File: config.mk
export PLATFORM = ihp-sg13g2
export DESIGN_NAME = serial_add_sub
export DESIGN_NICKNAME = d
export VERILOG_FILES = /design/src/rtl/serial_add_sub_pkg.sv /design/src/rtl/full_adder.sv /design/src/rtl/serial_add_sub.sv
export SDC_FILE = /design/constraint.sdc
export NUM_CORES = 1
export LEC_CHECK = 0
export ABC_AREA = 1
export BUFFER_PORTS_ARGS = -buffer_cell sg13g2_buf_2
export CAP_MARGIN = 5
export CELL_PAD_IN_SITES_DETAIL_PLACEMENT = 1
export CELL_PAD_IN_SITES_GLOBAL_PLACEMENT = 1
export CORE_MARGIN = 20
export CORE_UTILIZATION = 43
export DETAILED_ROUTE_END_ITERATION = 7
export PLACE_DENSITY = 0.78
export SLEW_MARGIN = 20
export SYNTH_ARGS = -nofsm -noshare
export SYNTH_HDL_FRONTEND = slang
export SYNTH_SLANG_ARGS = --single-unit
export TNS_END_PERCENT = 1
File: constraint.sdc
create_clock -name clk -period 1.1 [get_ports clk]
set_input_delay 0.055 -clock clk [delete_from_list [all_inputs] [get_ports clk]]
set_output_delay 0.055 -clock clk [all_outputs]
set_load 0.05 [all_outputs]
File: src/rtl/serial_add_sub_pkg.sv
// Shared types for the bit-serial adder/subtractor.
package serial_add_sub_pkg;

    typedef enum logic [1:0] {
        StIdle = 2'd0,
        StRun  = 2'd1,
        StDone = 2'd2
    } state_e;

endpackage

File: src/rtl/full_adder.sv
// One-bit full adder cell, shared with the combinational ripple-carry adder.
module full_adder (
    input  logic a,
    input  logic b,
    input  logic cin,
    output logic s,
    output logic cout
);

    assign s    = a ^ b ^ cin;
    assign cout = (a & b) | (a & cin) | (b & cin);

endmodule

File: src/rtl/serial_add_sub.sv
// Bit-serial add/subtract: one full-adder cell, WIDTH cycles per operation,
// valid/ready handshakes on both sides.
module serial_add_sub #(
    parameter int unsigned WIDTH = 4
) (
    input  logic             clk,
    input  logic             rst,
    input  logic             in_valid,
    output logic             in_ready,
    input  logic [WIDTH-1:0] a,
    input  logic [WIDTH-1:0] b,
    input  logic             cin,
    input  logic             sub,
    output logic             out_valid,
    input  logic             out_ready,
    output logic [WIDTH-1:0] result,
    output logic             cout
);

    import serial_add_sub_pkg::*;

    localparam int unsigned CW = $clog2(WIDTH) + 1;
    localparam logic [CW-1:0] LastBit = CW'(WIDTH - 1);

    state_e           state;
    logic [WIDTH-1:0] a_sh;
    logic [WIDTH-1:0] b_sh;
    logic             carry;
    logic [CW-1:0]    cnt;
    logic             fa_s;
    logic             fa_cout;
    logic [WIDTH:0]   result_ext;

    full_adder u_full_adder (
        .a    (a_sh[0]),
        .b    (b_sh[0]),
        .cin  (carry),
        .s    (fa_s),
        .cout (fa_cout)
    );

    assign in_ready = (state == StIdle) & ~rst;

    // New sum bit enters at the MSB; widened so WIDTH=1 needs no empty slice.
    assign result_ext = {fa_s, result};

    always_ff @(posedge clk) begin
        if (rst) begin
            state     <= StIdle;
            out_valid <= 1'b0;
            result    <= '0;
            cout      <= 1'b0;
            cnt       <= '0;
            carry     <= 1'b0;
            a_sh      <= '0;
            b_sh      <= '0;
        end else begin
            unique case (state)
                StIdle: begin
                    if (in_valid) begin
                        // Subtraction is a + ~b + ~cin, so cout=1 means no borrow.
                        a_sh  <= a;
                        b_sh  <= sub ? ~b : b;
                        carry <= cin ^ sub;
                        cnt   <= '0;
                        state <= StRun;
                    end
                end
                StRun: begin
                    carry  <= fa_cout;
                    result <= result_ext[WIDTH:1];
                    a_sh   <= a_sh >> 1;
                    b_sh   <= b_sh >> 1;
                    cnt    <= cnt + CW'(1);
                    if (cnt == LastBit) begin
                        state     <= StDone;
                        out_valid <= 1'b1;
                        cout      <= fa_cout;
                    end
                end
                StDone: begin
                    if (out_ready) begin
                        state     <= StIdle;
                        out_valid <= 1'b0;
                    end
                end
                default: begin
                    state     <= StIdle;
                    out_valid <= 1'b0;
                end
            endcase
        end
    end

endmodule
==> metrics.txt, run 1 <==
outcome=complete, no violations; Cell Area, Placed=between 0.002 and 0.0025 mm²; Die W=107 µm; critical path startpoint category=flop; IO Count=21; cts bufs inserted=5; # setup viols final=0; Min Hold Slack=0.0777 ns; Clock Skew=0.0105 ns; fmax=1000 MHz; CTS sink count=20; diode count=0; port bufs=20; Slew @ Worst Pin=0.208 ns; Synth Warn #=1; first-pass GRT wire length=5560 µm; H-Tree Depth=2; GP Congestion=between 0.5 and 0.6; Post-CTS Resized=0; FP Rows=16; Tcrit/Tclk final=between 90% and 100%; PwrDens=666 mW/mm²; Lkg Pwr=99.1 nW; post-synthesis register bit count=20; insertion delay to the later sink of the worst-skew pair=0.20 ns; cts hold-fix bufs=0; Slew Limit Fails=0; syn_area_per_cell=~16 µm²; DRT Wirelength=3530 µm; Initial Util=between 40% and 50%; largest net degree at the start of global routing=9; core area=roughly 0.004 mm²; global route overflow=0; mapped cell area=~0.0019 mm²; commonest non-fill, non-tap cell in the layout=buf_2; most frequent cells in the layout=25 x buf_2, 20 x dfrbpq_1, 20 x tiehi; vias per cell=5.22; Final HPWL DP=2890 µm; Area Growth Syn to Fin=18.0%; die area=0.0114 mm²; Final Hold Viols=0; Slew HR=91.7%; 1st-iter DRT viols=between 40 and 50; layout cell share with drive strength beyond 1=19.9%; via count=a little under 900; sequential cell area fraction in the yosys report=51.4%; setup bufs post-CTS=0; Mapped Cells=120; vias in the first global route=901; DR pass1 iterations=4; max-fanout violation count=0; clock transition at the registers of the reported paths=approximately 0.07 ns; CP Class=reg -> reg; Yosys cell types=23; clock tree buffer depth=2; Worst setup EP type=flop; GRT Util Overall=4.73%; initial antenna violation count=0; FILL cells=298; crit path max fanout=8; DRC viols=0; Taps Inserted=0; remaining antenna violation count=0; CP Data Arrival Time=1.07 ns; unrepaired setup endpoints after global routing=no; Fin Setup TNS=0 ns; Final min period=0.996 ns; VDD IR-drop max=3.03 mV; Worst Hold Class=in -> reg; TritonCTS clock tree=done; Final Instance Area=0.00225 mm²; Avg WL per Cell=about 21 µm; max cap viols=0; Data required, critical path=1.17 ns; root buffer cell=buf_2; NumNets Final=182; Die Span Y=107 µm
-- registers in the layout, indices dropped and copies added (netlist names) --
| register | cells |
|---|---|
| a_sh | 4 |
| b_sh | 4 |
| carry | 1 |
| cnt | 3 |
| cout | 1 |
| out_valid | 1 |
| result | 4 |
| state | 2 |
-- critical path, stage by stage (launching register included) --
cell and delay [ns]:
dfrbpq_1 0.26, inv_8 0.05, a21oi_2 0.18, buf_1 0.21
o21ai_1 0.10, a21oi_1 0.07
-- cell usage after synthesis --
library cell  number  area share, %
a21o_1             1           0.67
a21oi_1           19            9.0
a21oi_2            2            1.5
a22oi_1            1           0.57
buf_2              2           0.95
buf_8              2            2.5
dfrbpq_1          20             51
inv_1              9            2.6
inv_2              1           0.38
inv_4              2            1.1
inv_8              1           0.95
nand2_1           16            6.1
nand3_1            3            1.4
nand3b_1           1           0.67
nor2_1             8            3.0
nor2_2             2            1.1
nor2b_1            4            1.9
nor3_1             1           0.48
o21ai_1           17            8.1
or2_1              1           0.48
tiehi              1           0.38
xnor2_1            4            3.0
xor2_1             2            1.5
-- per-stage QoR --
stage | cells | power, W | worst slack [ns] | util (%)
after global routing | 166 | 0.00156 | 0.00146 | 56.1
after CTS | 166 | 0.00151 | 0.107 | 56.1
after detailed placement | 161 | 0.00127 | 0.134 | 55.0
after global placement | 161 | 0.00127 | 0.175 | 55.0
after floorplan | 139 | 0.00122 | 0.294 | -
final | 166 | 0.00150 | 0.104 | 56.1
-- worst paths after layout --
kind	startpoint	to	slack [ns]	depth (start not counted)
setup / recovery	state[0]	a_sh[1]	0.10	5
hold / removal	a[3]	a_sh[3]	0.08	3
setup reg to reg	state[0]	a_sh[1]	0.10	5
hold reg to reg	result[2]	result[2]	0.31	2
-- cell type report --
class | instances | area [µm²] | area share, %
clock buffers | 5 | 45.4 | 2.02
inverters | 13 | 96.2 | 4.28
multi-input cells | 82 | 757 | 33.7
flip-flops and latches | 20 | 980 | 43.6
tie cells | 20 | 145 | 6.46
repair buffers | 26 | 225 | 10.0
-- power breakdown --
group	internal [W]	switching, W	total [W]
combinational	0.0000701	0.000127	0.000197
clock	0.0000904	0.000150	0.000241
sequential	0.00104	0.0000216	0.00106
total	0.00120	0.000298	0.00150
-- routing by layer --
layer / vias up / track usage, % / share of wire (%) / wire (µm)
Metal3: 16 / 7.11 / 43 / 1520
Metal1: 483 / - / - / -
Metal5: - / 0 / 0 / 0
Metal2: 367 / 12.5 / 55 / 1930
Metal4: 0 / 0 / 2.2 / 76
-- logic make-up (layout without fill, tap and decap cells) --
| group | Yosys count | in the layout | share of synthesized area (%) |
|---|---|---|---|
| XOR/XNOR | 6 | 6 | 4.57 |
| flip-flops | 20 | 20 | 51.4 |
| AND/OR/NAND/NOR | 36 | 36 | 15.2 |
| AO/OA/AOI/OAI | 40 | 40 | 19.9 |
| other | 1 | 20 | 0.381 |
| buffers and inverters | 17 | 44 | 8.48 |
No activity file was read; power rests on OpenSTA's default activity.
==> run 2: changes to the inputs <==
--- a/config.mk
+++ b/config.mk
@@ -5,7 +5,6 @@
 export SDC_FILE = /design/constraint.sdc
 export NUM_CORES = 1
 export LEC_CHECK = 0
-export ABC_AREA = 1
 export BUFFER_PORTS_ARGS = -buffer_cell sg13g2_buf_2
 export CAP_MARGIN = 5
 export CELL_PAD_IN_SITES_DETAIL_PLACEMENT = 1
==> run 2 against run 1 <==
Net effect:
- clock power about the same
- maximum frequency up 1.4%
- count of clock-buffer cells in the layout unchanged
- sequential share of layout area down 1.5 points
- utilization down 1.9 points
- worst setup slack better by 0.014 ns
- global-route usage up 0.31 points
- sequential power about the same
- synthesized area up 1.6%
- flip-flop and latch count unchanged
- combinational power down 19%
- critical endpoint is now in_ready
- largest cell class unchanged
- largest power group unchanged
==> metrics.txt, run 2 <==
commonest non-fill, non-tap cell in the layout=buf_2; GRT Metal4 Usage=0%; Area contributors post-synth=dfrbpq_1 51%, nor2_1 7.1%, nand2_1 5.2%; Slew @ Worst Pin=roughly 0.23 ns; Yosys cell types=25; Data required, critical path=1.04 ns; CP max stage delay=0.24 ns; Crit path max-delay family=buffers and inverters; global route overflow=0; cts hold-fix bufs=0; Die Span Y=107 µm; Top Usage Layer GRT=Metal2; root buffer cell=buf_2; hold path cells=2; flop2flop setup slack=0.15 ns; Worst Hold Class=in -> reg; Mapped Cells=122; DRC viols=0; initial antenna violation count=0; mapped cell area=0.00194 mm²; NumNets Final=188; core area=0.00429 mm²; insertion delay to the later sink of the worst-skew pair=around 0.20 ns; clock transition at the registers of the reported paths=approximately 0.060 ns; cts bufs inserted=5; DRT Wirelength=3730 µm; hold path start=rst; Initial Util=45.2%; diode count=0; post-synthesis register bit count=20; Post-CTS Resized=0; R2R Path End=result[1]; port bufs=20; die area=between 0.01 and 0.015 mm²; H-Tree Depth=2; IO Count=21; TritonCTS clock tree=done; GRT Util Overall=roughly 5.0%; CP Class=reg -> out; Metal3 global-route usage=7.84%; R2R Path Start=state[1]; Avg WL per Cell=21.7 µm; Slew HR=90.9%; Fin Setup TNS=0 ns; Clock Skew=0.00551 ns; Worst path slowest cell=dfrbpq_1; Synth area leader=dfrbpq_1; most common cell in the netlist=dfrbpq_1; fmax=1020 MHz; Final Hold Viols=0; 1st-iter DRT viols=31; Min Hold Slack=0.0258 ns; Taps Inserted=0; Yosys top cell area share=between 50% and 60%; largest registers=a_sh: 4 flops, b_sh: 4 flops, result: 4 flops; GP Congestion=0.515; largest net degree at the start of global routing=8; Tot Pwr=0.00145 W; CP Cell Sequence=buf_1 > nor3_1 > buf_2; Area Growth Syn to Fin=20.1%; Die W=107 µm; Tcrit/Tclk final=between 80% and 90%; Synth top cells by count=20 x dfrbpq_1, 19 x nor2_1, 14 x nand2_1; VDD IR-drop max=4.43 mV; sequential cell area fraction in the yosys report=50.6%; FP Rows=17; remaining antenna violation count=0; critical path startpoint category=flop; Lkg Pwr=between 100 and 150 nW; outcome=complete, no violations; vias in the first global route=984; WHS Endpoint=carry; unrepaired setup endpoints after global routing=no; setup bufs post-CTS=0; final core utilization=54.3%; Synth Warn #=1; worst r2r path cells=5; DR pass1 iterations=4; Worst setup EP type=primary output; max-fanout violation count=0; # setup viols final=0; max cap viols=0; vias per cell=5.16; most frequent cells in the layout=25 x buf_2, 20 x dfrbpq_1, 20 x tiehi; Bufs and invs on worst path=2; syn_area_per_cell=15.9 µm²; clock tree buffer depth=2; first-pass GRT wire length=approximately 6000 µm; Final HPWL DP=3080 µm; CP Data Arrival Time=0.93 ns; crit path max fanout=7; Metal2 Resource Use GR=13.0%; via count=between 800 and 900; layout cell share with drive strength beyond 1=15.1%; CTS sink count=20; Slew Limit Fails=0; commonest register cell after synthesis=dfrbpq_1; PwrDens=622 mW/mm²; Final min period=0.983 ns
run 2: through the flow:
stage / cell area, µm² / worst slack (ns) / instances
final: 2330 / 0.117 / 172
after global routing: 2330 / 0.0180 / 172
after CTS: 2330 / 0.102 / 172
after detailed placement: 2280 / 0.164 / 167
after global placement: 2280 / 0.202 / 167
after floorplan: 2070 / 0.246 / 141
run 2: worst register-to-register path, stage by stage, from the launching register on:
cell and delay (ns):
dfrbpq_1 0.25, nand2b_1 0.10, buf_1 0.16, buf_1 0.14, nand2_1 0.08, a21oi_1 0.09
run 2: power breakdown:
part,switching (W),total [W],internal (W)
Clock,0.000153,0.000243,0.0000905
Combinational,0.0000902,0.000159,0.0000683
Sequential,0.0000222,0.00105,0.00102
run 2: area by class of cell:
cell class                 count  area [µm²]
multi-input combinational     89         855
fill                         331        1960
sequential                    20         980
tie                           20         145
clock buffer                   5        45.4
inverter                       6        32.7
timing repair buffer          32         269
run 2: metal layers:
metal | routed length (µm) | vias up | part of all wire (%)
Metal5 | 0 | - | 0
Metal4 | 0 | 0 | 0
Metal3 | 1590 | 0 | 43
Metal2 | 2140 | 384 | 57
Metal1 | - | 504 | -
run 2: how the worst max path moves through the flow:
stage	from	depth (start not counted)	endpoint	slack, ns
after floorplan	state[1]	2	in_ready	0.25
after global routing	state[0]	3	in_ready	0.02
after global placement	state[0]	5	a_sh[1]	0.20
after CTS	state[0]	3	in_ready	0.10
final	state[0]	3	in_ready	0.12
after detailed placement	state[0]	5	a_sh[1]	0.16
run 2: cells by family (layout without fill, tap and decap cells):
| kind of cell | after synthesis | in the layout | synth area share [%] |
|---|---|---|---|
| and+or+nand+nor | 53 | 53 | 22.2 |
| other | 1 | 20 | 0.375 |
| DFF | 20 | 20 | 50.6 |
| AOI/OAI and AO/OA | 25 | 25 | 12.9 |
| buffers and inverters | 12 | 43 | 4.87 |
| xor gates and xnor gates | 7 | 7 | 5.25 |
| muxes | 4 | 4 | 3.75 |
==> run 3: changes to the inputs <==
--- a/config.mk
+++ b/config.mk
@@ -13,6 +13,7 @@
 export CORE_UTILIZATION = 43
 export DETAILED_ROUTE_END_ITERATION = 7
 export PLACE_DENSITY = 0.78
+export REMOVE_ABC_BUFFERS = 1
 export SLEW_MARGIN = 20
 export SYNTH_ARGS = -nofsm -noshare
 export SYNTH_HDL_FRONTEND = slang
==> run 3 against run 2 <==
Net effect:
- flip-flop and latch count stayed put
- cell area decreased by 0.55%
- global-route usage shrank 0.24 points
- via count increased by 3.5%
- maximum frequency grew 1.2%
- first-iteration DRC count fell by 13%
- sequential share of layout area is 0.23 points higher
- count of clock-buffer cells in the layout unchanged
- critical path depth increased by 2
- clock power about the same
==> metrics.txt, run 3 (synthesized netlist as in run 2, its figures left out) <==
Slew Limit Fails=0; core area=0.00429 mm²; Taps Inserted=0; setup bufs post-CTS=0; Worst path slowest cell=dfrbpq_1; # setup viols final=0; Post-CTS Resized=0; most frequent cells in the layout=26 x buf_2, 20 x dfrbpq_1, 20 x tiehi; CP Cell Sequence=nand2b_1 > buf_1 > buf_1 > nand2_1 > a21oi_1; Top Usage Layer GRT=Metal2; first-pass GRT wire length=a little under 6000 µm; Tcrit/Tclk final=88.3%; Clock Skew=0.00498 ns; CP max stage delay=roughly 0.27 ns; Worst setup EP type=flop; NumNets Final=about 190; R2R Path Start=state[1]; FP Rows=17; FILL cells=320; TritonCTS clock tree=done; largest registers=a_sh: 4 flops, b_sh: 4 flops, result: 4 flops; hold path start=rst; sequential share of power=a little over 70%; 1st-iter DRT viols=27; crit path max fanout=8; insertion delay to the later sink of the worst-skew pair=0.19 ns; max-fanout violation count=0; DR pass1 iterations=2; die area=0.0115 mm²; DRT Wirelength=3630 µm; Data required, critical path=1.16 ns; cts hold-fix bufs=0; max cap viols=0; outcome=complete, no violations; remaining antenna violation count=0; Clk network pwr share=16.9%; cts bufs inserted=5; Area Growth Syn to Fin=19.5%; commonest non-fill, non-tap cell in the layout=buf_2; GRT Util Overall=between 4 and 5%; WL Metal4=around 55 µm; Fin Setup TNS=0 ns; Lkg Pwr=112 nW; Crit. Startpoint=state[1]; Cell Int Power=0.00118 W; critical path startpoint category=flop; via count=just over 900; clock transition at the registers of the reported paths=around 0.060 ns; IO Count=21; Sw Ratio=18.4%; GP Congestion=roughly 0.47; layout cell share with drive strength beyond 1=15.9%; vias in the first global route=958; Metal2 Resource Use GR=between 10% and 20%; unrepaired setup endpoints after global routing=no; Logic pwr share=10.8%; Slew @ Worst Pin=0.308 ns; GRT Metal4 Usage=0%; PwrDens=626 mW/mm²; DRT Metal2 WL=2190 µm; post-layout worst setup margin=0.129 ns; CTS sink count=20; largest net degree at the start of global routing=9; diode count=0; Worst Hold Class=in -> reg; Metal3 WL=1390 µm; global route overflow=0; most common cell type on the critical path=buf_1; CP Data Arrival Time=1.03 ns; Avg WL per Cell=about 21 µm; Final min period=0.971 ns; CP Class=reg -> reg; Final Hold Viols=0; initial antenna violation count=0; Final HPWL DP=2910 µm; clock tree buffer depth=2; root buffer cell=buf_2; Metal3 global-route usage=6.73%; Slew HR=87.7%; Switch Pwr=~0.00027 W; fmax=1030 MHz; Die W=107 µm; Die Span Y=107 µm; VDD IR-drop max=3.52 mV; DRC viols=0; H-Tree Depth=2; Initial Util=45.2%; Setup Slack @ Placement=0.146 ns; vias per cell=5.41; port bufs=20
run 3: cell count changes in the layout (fill, tap and decap cells not counted), sizes merged:
| cell | delta |
|---|---|
| buf | -2 |
run 3: path summary, 6_finish.rpt:
check / endpoint / slack (ns) / depth (start not counted)
min reg2reg: out_valid / 0.31 / 2
min: cnt[2] / 0.04 / 2
max reg2reg: result[1] / 0.13 / 5
max: result[1] / 0.13 / 5
run 3: layer usage:
metal	up-vias	share of wire [%]
Metal4	0	1.5
Metal2	407	60
Metal5	-	0
Metal3	10	38
Metal1	502	-
run 3: critical path: cells and delay by family, from the launching register on:
family,cells,cell delay (ns)
buffers and inverters,2,0.30
DFF,1,0.27
AOI/OAI and AO/OA,1,0.10
and+or+nand+nor,2,0.18
run 3: layout make-up:
type	instances	area, µm²	share of cell area, %
tie	20	145	6.27
timing repair buffer	30	256	11.1
multi-input combinational	89	855	36.9
inverter	6	32.7	1.41
sequential	20	980	42.4
clock buffer	5	45.4	1.96
run 3: power by group through the flow:
stage | combinational [W] | sequential [W] | clock, W
after global placement | 0.000153 | 0.00106 | 0
after detailed placement | 0.000155 | 0.00106 | 0
after CTS | 0.000157 | 0.00104 | 0.000254
final | 0.000157 | 0.00105 | 0.000245
after global routing | 0.000177 | 0.00105 | 0.000274
after floorplan | 0.0000897 | 0.00107 | 0
run 3: stage by stage:
stage	area (µm²)	hold WS, ns	util, %	total power [W]	cells
after floorplan	2010	0.105	-	0.00116	135
after global placement	2270	0.229	52.9	0.00121	165
final	2310	0.0377	54.0	0.00145	170
after CTS	2310	0.0244	54.0	0.00145	170
after global routing	2310	0.0192	54.0	0.00150	170
after detailed placement	2270	0.234	52.9	0.00122	165
